<file path="src/rtl/sense_arb_pkg.sv">
// Shared types and helpers for the sense push arbiter: FSM state encoding,
// index-width helper and the round-robin grant search.
package sense_arb_pkg;

  typedef enum logic [2:0] {IDLE, OFFER, ACK_HI, WAIT_RLO, ACK_LO} arb_state_e;

  localparam int MAX_N = 16;

  function automatic int idx_w(input int n);
    return (n > 1) ? $clog2(n) : 1;
  endfunction

  // First set bit of vec at or above ptr, wrapping at n; ptr when vec is empty.
  function automatic int rr_pick(input logic [MAX_N-1:0] vec, input int ptr, input int n);
    int   sel;
    int   idx;
    logic found;
    sel   = ptr;
    found = 1'b0;
    for (int i = 0; i < MAX_N; i++) begin
      idx = ptr + i;
      if (idx >= n) idx = idx - n;
      if (i < n && !found && vec[idx[3:0]]) begin
        sel   = idx;
        found = 1'b1;
      end
    end
    return sel;
  endfunction

endpackage

</file>
<file path="src/rtl/sense_sync.sv">
// W-bit, STAGES-deep flop synchroniser; all stages clear on reset.
module sense_sync #(
  parameter int W      = 4,
  parameter int STAGES = 2
) (
  input  logic         clk,
  input  logic         nreset,
  input  logic [W-1:0] d_i,
  output logic [W-1:0] q_o
);

  logic [STAGES-1:0][W-1:0] sync_q;

  always_ff @(posedge clk or negedge nreset) begin
    if (!nreset) begin
      sync_q <= '0;
    end else begin
      sync_q[0] <= d_i;
      for (int s = 1; s < STAGES; s++) sync_q[s] <= sync_q[s-1];
    end
  end

  assign q_o = sync_q[STAGES-1];

endmodule

</file>
<file path="src/rtl/sense_push_arbiter.sv">
// Starts N Balsa sense producers and funnels their 4-phase push channels onto
// one valid/ready output, granting round-robin and counting completed transfers.
module sense_push_arbiter
  import sense_arb_pkg::*;
#(
  parameter int N           = 4,
  parameter int SYNC_STAGES = 2,
  parameter int TIMEOUT     = 255,
  parameter int CNT_W       = 16
) (
  input  logic                 clk,
  input  logic                 nreset,
  input  logic [N-1:0]         en,
  output logic [N-1:0]         act_r,
  input  logic [N-1:0]         push_r,
  input  logic [N-1:0]         push_d,
  output logic [N-1:0]         push_a,
  output logic                 out_valid,
  input  logic                 out_ready,
  output logic                 out_data,
  output logic [idx_w(N)-1:0]  out_src,
  output logic [CNT_W-1:0]     out_cnt,
  output logic                 err_timeout
);

  localparam int IDX_W = idx_w(N);
  localparam int TW    = $clog2(TIMEOUT + 1);

  arb_state_e       state_q, state_d;
  logic [IDX_W-1:0] ptr_q, ptr_d;
  logic [IDX_W-1:0] src_q, src_d;
  logic             data_q, data_d;
  logic             valid_q, valid_d;
  logic [N-1:0]     pa_q, pa_d;
  logic [CNT_W-1:0] cnt_q, cnt_d;
  logic             err_q, err_d;
  logic [TW-1:0]    tcnt_q, tcnt_d;
  logic [N-1:0]     act_q, en_q;

  logic [N-1:0]     preq;
  logic [N-1:0]     elig;
  logic [IDX_W-1:0] pick;
  logic [IDX_W-1:0] pick_nxt;

  sense_sync #(.W(N), .STAGES(SYNC_STAGES)) u_req_sync (
    .clk    (clk),
    .nreset (nreset),
    .d_i    (push_r),
    .q_o    (preq)
  );

  // Activate is one-way: a Balsa loop never acknowledges it, so it only clears on reset.
  always_ff @(posedge clk or negedge nreset) begin
    if (!nreset) begin
      act_q <= '0;
      en_q  <= '0;
    end else begin
      act_q <= act_q | (en & ~en_q);
      en_q  <= en;
    end
  end

  assign elig     = preq & en & act_q;
  assign pick     = IDX_W'(rr_pick(MAX_N'(elig), int'(ptr_q), N));
  assign pick_nxt = (pick == IDX_W'(N - 1)) ? '0 : pick + IDX_W'(1);

  always_comb begin
    state_d = state_q;
    ptr_d   = ptr_q;
    src_d   = src_q;
    data_d  = data_q;
    valid_d = valid_q;
    pa_d    = pa_q;
    cnt_d   = cnt_q;
    err_d   = err_q;
    tcnt_d  = tcnt_q;
    case (state_q)
      IDLE: begin
        // push_d is safe to sample here: preq is high and push_a is still low.
        if (|elig) begin
          src_d   = pick;
          data_d  = push_d[pick];
          valid_d = 1'b1;
          ptr_d   = pick_nxt;
          state_d = OFFER;
        end
      end
      OFFER: begin
        if (valid_q && out_ready) begin
          valid_d = 1'b0;
          cnt_d   = cnt_q + CNT_W'(1);
          pa_d    = N'(1) << src_q;
          state_d = ACK_HI;
        end
      end
      ACK_HI: begin
        tcnt_d  = '0;
        state_d = WAIT_RLO;
      end
      WAIT_RLO: begin
        if (tcnt_q != TW'(TIMEOUT)) begin
          tcnt_d = tcnt_q + TW'(1);
          if (tcnt_q == TW'(TIMEOUT - 1)) err_d = 1'b1;
        end
        if (!preq[src_q]) begin
          pa_d    = '0;
          state_d = ACK_LO;
        end
      end
      ACK_LO:  state_d = IDLE;
      default: state_d = IDLE;
    endcase
  end

  always_ff @(posedge clk or negedge nreset) begin
    if (!nreset) begin
      state_q <= IDLE;
      ptr_q   <= '0;
      src_q   <= '0;
      data_q  <= 1'b0;
      valid_q <= 1'b0;
      pa_q    <= '0;
      cnt_q   <= '0;
      err_q   <= 1'b0;
      tcnt_q  <= '0;
    end else begin
      state_q <= state_d;
      ptr_q   <= ptr_d;
      src_q   <= src_d;
      data_q  <= data_d;
      valid_q <= valid_d;
      pa_q    <= pa_d;
      cnt_q   <= cnt_d;
      err_q   <= err_d;
      tcnt_q  <= tcnt_d;
    end
  end

  assign act_r       = act_q;
  assign push_a      = pa_q;
  assign out_valid   = valid_q;
  assign out_data    = data_q;
  assign out_src     = src_q;
  assign out_cnt     = cnt_q;
  assign err_timeout = err_q;

endmodule
</file>
<file path="config.mk">
export PLATFORM = asap7
export DESIGN_NAME = sense_push_arbiter
export DESIGN_NICKNAME = d
export VERILOG_FILES = /design/src/rtl/sense_arb_pkg.sv /design/src/rtl/sense_sync.sv /design/src/rtl/sense_push_arbiter.sv
export SDC_FILE = /design/constraint.sdc
export NUM_CORES = 1
export LEC_CHECK = 0
export BUFFER_PORTS_ARGS = -buffer_cell BUFx2_ASAP7_75t_R
export CORE_ASPECT_RATIO = 0.8
export CORE_UTILIZATION = 30
export CORNER = TC
export DETAILED_ROUTE_END_ITERATION = 10
export GPL_TIMING_DRIVEN = 0
export PLACE_DENSITY_LB_ADDON = 0.1
export SYNTH_ARGS = -nofsm -noshare
export SYNTH_HDL_FRONTEND = slang
export SYNTH_SLANG_ARGS = --single-unit
</file>
<file path="constraint.sdc">
# times in ps, capacitances in fF
create_clock -name clk -period 349 [get_ports clk]
set_input_delay 69.8 -clock clk [delete_from_list [all_inputs] [get_ports clk]]
set_output_delay 69.8 -clock clk [all_outputs]
set_load 2 [all_outputs]
</file>
# Word level (Yosys, flattened, before mapping)
# Index checks and enable logic that the tools add are counted.
dict set report totals {
  regBits 54
  inputBits 15
  output_inout_bits 29
  wordCells 104
}
dict set report op_classes {
  add_sub_neg 10
  order_cmp 10
  n_eq_ne 10
  shifts 1
  mux 36
  n_bitwise 5
  reduce_logical 19
}
# op count
set ops {}
lappend ops {{2-to-1 mux 4 bit} 6}
lappend ops {{< comparator 4 x 5 -> 1 bit (second input constant)} 4}
lappend ops {{adder 16 x 1 -> 16 bit (second input constant)} 1}
lappend ops {{binary-select mux 1 bit (select 4 bit)} 4}
lappend ops {{case mux 8 bit (2 select lines)} 1}
lappend ops {{AND 4 bit} 3}
lappend ops {{case mux 3 bit (4 select lines)} 1}
lappend ops {{AND reduction 3 bit} 4}
lappend ops {{subtractor 3 x 3 -> 4 bit (second input constant)} 3}
lappend ops {{2-to-1 mux 1 bit} 11}
lappend ops {{2-to-1 mux 2 bit} 5}
lappend ops {{greater-or-equal comparator 3 bit (second input constant)} 3}
lappend ops {{2-to-1 mux 3 bit} 3}
lappend ops {{adder 8 x 1 -> 8 bit (second input constant)} 1}
lappend ops {{== test 8 bit (second input constant)} 1}
lappend ops {{2-to-1 mux 8 bit} 1}
lappend ops {{inequality test 2 bit (second input constant)} 4}
lappend ops {{inequality test 8 bit (second input constant)} 1}
lappend ops {{case mux 4 bit (2 select lines)} 1}
lappend ops {{adder 2 x 2 -> 3 bit (second input constant)} 2}
lappend ops {{== test 3 x 2 -> 1 bit (second input constant)} 2}
lappend ops {{< comparator 2 x 3 -> 1 bit (second input constant)} 2}
lappend ops {{AND reduction 2 bit} 3}
lappend ops {{nonzero test 2 bit} 3}
lappend ops {{15 further kinds} 21}

# Longest topological paths before layout
dict set report depth {
  word_depth 16
  mapped_depth 8
  depth_no_buf 7
}

# By module
# Synthesis repeated with hierarchy kept, for this count alone.
dict set report unflattened {
  cells_unflattened 244
  area_unflattened_um2 37.821
}
# module instances cells_each area_each_um2 seq_area_each_um2
set by_module_without_submodules {}
lappend by_module_without_submodules {sense_push_arbiter 1 223 33.869 17.438}
lappend by_module_without_submodules {sense_sync 1 21 3.951 3.033}

# Worst setup path before layout
# Ideal clock, no wire load.
dict set report synth_timing {
  kind {register to register}
  from {register state_q[1]}
  to {register cnt_q[14], in the netlist out_cnt[14]}
  setup_time_ps 26.5
  t_arrival_ps 369.5
  required_time_ps 322.5
  setup_slack_ps -47.0
  stages_incl_launch_ff 8
  n_path_buf 0
  synth_period_minus_slack_ps 396.0
  cell_sequence {DFFASRHQNx1 -> INVx2 -> OR5x1 -> OR5x1 -> OR4x1 -> OR4x1 -> OR5x1 -> XNOR2x1}
}
dict set report synth_between {
  elab_chain_cells 2
}
# element line
set synth_rtl {}
lappend synth_rtl {{start, declared} sense_push_arbiter.sv:29} ;# arb_state_e state_q, state_d;
lappend synth_rtl {{start signal, assigned} sense_push_arbiter.sv:127} ;# state_q <= state_d;
lappend synth_rtl {{== test 3 x 1 -> 1 bit} sense_push_arbiter.sv:77} ;# case (state_q)
lappend synth_rtl {{AND reduction 2 bit (no source line)} -}
lappend synth_rtl {{end signal, assigned} sense_push_arbiter.sv:133} ;# cnt_q <= cnt_d;
lappend synth_rtl {{end, declared} sense_push_arbiter.sv:35} ;# logic [CNT_W-1:0] cnt_q, cnt_d;
# Every way passes these cells.
# A chain may end at the register's enable or synchronous reset.

# Final worst setup path
dict set report layout_timing {
  from {register state_q[0]}
  to {register cnt_q[14], in the netlist out_cnt[14]}
}
# The elaborated chain is that of the path after synthesis.

==> out/qor.yml <==
die:
  fp.dieW_um: 14.3
  core_area_sq_um: 119
  fp.dieArea_sq_um: 170
  ios: 44
  dieHeight_um: 11.9
  row_count: 36
  start_util: 0.307
hold_path:
  min-delay-start: "push_r[2]"
  min_path_type: "primary input to flop"
routing:
  routedWlPerCell_um: 1.57
  firstDrtPassIters: 3
  drtAntennaViolNets: 0
  wl_m2_um: 307
  wl_m4_um: 45
  m3_length_um: 291
  viasPerCell: 5.71
  num_vias: 2437
  drc: 0
  drtIter0Drc: 53
  wl_um: 671
timing:
  tightest_slew_ps: 247
  maxSlewViolCount: 0
  fmax_ghz: 2.88
  fin_ws_ps: 1.60
  skew_ps: 4.15
  rsz0062_at_grt: "yes"
  fin_crit_sh: 0.995
  fin_crit_ps: 347
  setup_violations: 0
  finalHoldViolCount: 0
  setup_tns_ps: 0
  maxSlewHeadroom: 0.229
pwr:
  leakage_nw: 29.3
  power.density_nw_per_um2: 13300
  ir_worst_vdd_mv: 3.14
global_routing:
  grt_pass1_vias: 2301
  track_usage: 0.0510
  grt_pass1_wl_um: 1100
  grt_overflow_total: 0
  grt_max_degree: 55
critical_path:
  r2r-start: "state_q[0]$_DFFE_PN0P_"
  worst_path_largest_cell_delay_ps: 80
  cp-end-kind: "flop"
  cp_max_fo: 5
  critical_path_arrival_ps: 390
  critPathSlowestCell: "DFFASRHQNx1"
  r2r_slack_ps: 2
  crit_type: "flop to flop"
  start_kind: "flop"
  path_cells: "OR5x1 -> OR5x1 -> OR4x1 -> OR4x1 -> OR5x1 -> XNOR2x1"
  critPathRequiredTime_ps: 391
  cp_common_cell: "OR5x1"
  crit_start: "state_q[0]$_DFFE_PN0P_"
cts:
  cts_tree: "done"
  clkLatencyLatePin_ps: 60
  root_buffer: "BUFx4"
  clk_path_buf_depth: 2
  cts-buffers-inserted: 5
  cts.sinks: 54
  cts.clk_slew.worst_paths_ps: 30
  htreeDepth: 2
synth:
  ys_ff_latch: 54
  syn_area_per_cell_sq_um: 0.155
  ys_types: 27
  seq_area_frac_synth: 0.560
  syn_area_sq_um: 36.5
  yosysWarnings: 1
  synth_cells: 235
place:
  placed_area_sq_um: 44.1
  dp_cells: 403
  hpwlAfterDp_um: 476
  portBuffers: 43
  gp_congestion: 0.518
  post-place-ws_ps: -61.5
cells_and_area:
  finalNetCount: 369
  final_cell_mix: "DFFASRHQNx1, TIEHIx1, BUFx2"
  antennaDiodeCount: 0
  layout-drive-gt1-share: 0.301
  areaGrowthSynthToFinish_pct: 26.6
  utilization: 0.388
  fill_cells: 622
  fin_cells: 427
  design_area_sq_um: 46.2
job:
  max_cap_viol_count: 0
status:
  status: "complete, no violations"
==> report_power, final <==
part / switching, mW / internal [mW]
sequential: 0.0382 / 0.213
clock: 0.0592 / 0.0316
combinational: 0.140 / 0.132
total: 0.238 / 0.377
==> sequential cells by signal, indices dropped and copies added, names as in the netlist <==
name / count
act_r: 4
en_q: 4
err_timeout: 1
out_cnt: 16
out_data: 1
out_src: 2
out_valid: 1
ptr_q: 2
push_a: 4
state_q: 3
tcnt_q: 8
u_req_sync.q_o: 4
u_req_sync.sync_q: 4
==> layer usage <==
metal | GRT usage | vias to the layer above | share of wire
M7 | 0 | - | 0
M6 | 0 | 0 | 0
M5 | 0.0155 | 0 | 0.039
M4 | 0.0240 | 31 | 0.067
M3 | 0.0886 | 78 | 0.43
M2 | 0.124 | 1369 | 0.46
M1 | - | 959 | -
==> path summary, 6_finish.rpt <==
| path | to | cells past startpoint |
|---|---|---|
| worst min-delay path | u_req_sync.sync_q[2]$_DFF_PN0_ | 1 |
| worst max-delay path | out_cnt[14]$_DFFE_PN0P_ | 6 |
| max in group asynchronous | u_req_sync.sync_q[3]$_DFF_PN0_ | 1 |
| worst max register to register | out_cnt[14]$_DFFE_PN0P_ | 6 |
| min in group asynchronous | push_a[1]$_DFFE_PN0P_ | 1 |
| worst min register to register | u_req_sync.q_o[2]$_DFF_PN0_ | 1 |
==> cell usage after synthesis, drive strengths merged <==
library cell,instances,area (sq um)
OA33,1,0.146
AO32,8,0.933
INV,49,2.16
NOR3,2,0.321
TIEHI,1,0.0437
XNOR2,13,2.10
AOI21,2,0.233
AO22,1,0.131
AND3,5,0.437
OA21,6,0.612
OR5,6,0.700
OAI21,6,0.700
AO21,15,1.31
OA211,1,0.117
NAND2,13,1.14
DFFASRHQN,54,20.5
OR2,3,0.262
NOR2,12,1.05
OR3,11,0.962
XOR2,2,0.321
OR4,9,0.919
AO222,2,0.350
BUF,4,0.292
AND2,7,0.612
AND4,2,0.204
==> metrics by stage <==
step	hold slack [ps]	power (mW)
after floorplan	46.6	0.452
after CTS	4.37	0.616
after detailed placement	47.1	0.515
after global routing	0.675	0.643
final	5.76	0.615
after global placement	47.1	0.514
==> timing repair <==
item,in CTS,in global routing
pin swaps,7,5
endpoints found under the setup margin,6,4
resized for setup,1,0
hold buffers,0,0
setup buffers,12,4
==> critical path, delay by kind of cell (launching register included) <==
| family | cells | cell delay [ps] |
|---|---|---|
| AND/OR/NAND/NOR | 5 | 233 |
| flip-flops | 1 | 80 |
| XOR/XNOR | 1 | 16 |
==> kinds of logic after synthesis <==
kind of cell              count (synthesis)  synth area share
xor gates and xnor gates                 15            0.0663
AOI/OAI and AO/OA                        42             0.124
buffers and inverters                    53            0.0671
other                                     1           0.00120
and+or+nand+nor                          70             0.181
DFF                                      54             0.560
==> layout make-up <==
type	count	area, sq um	area share
timing repair buffer	59	4.53	0.0981
clock buffer	6	0.583	0.0126
inverter	49	2.17	0.0470
multi-input combinational	127	13.6	0.293
sequential	54	20.5	0.443
tap	72	2.10	0.0454
buffer	4	0.292	0.00631
tie	54	2.36	0.0511
clock inverter	2	0.160	0.00347
Note: power is estimated with default switching activity, not from simulation.
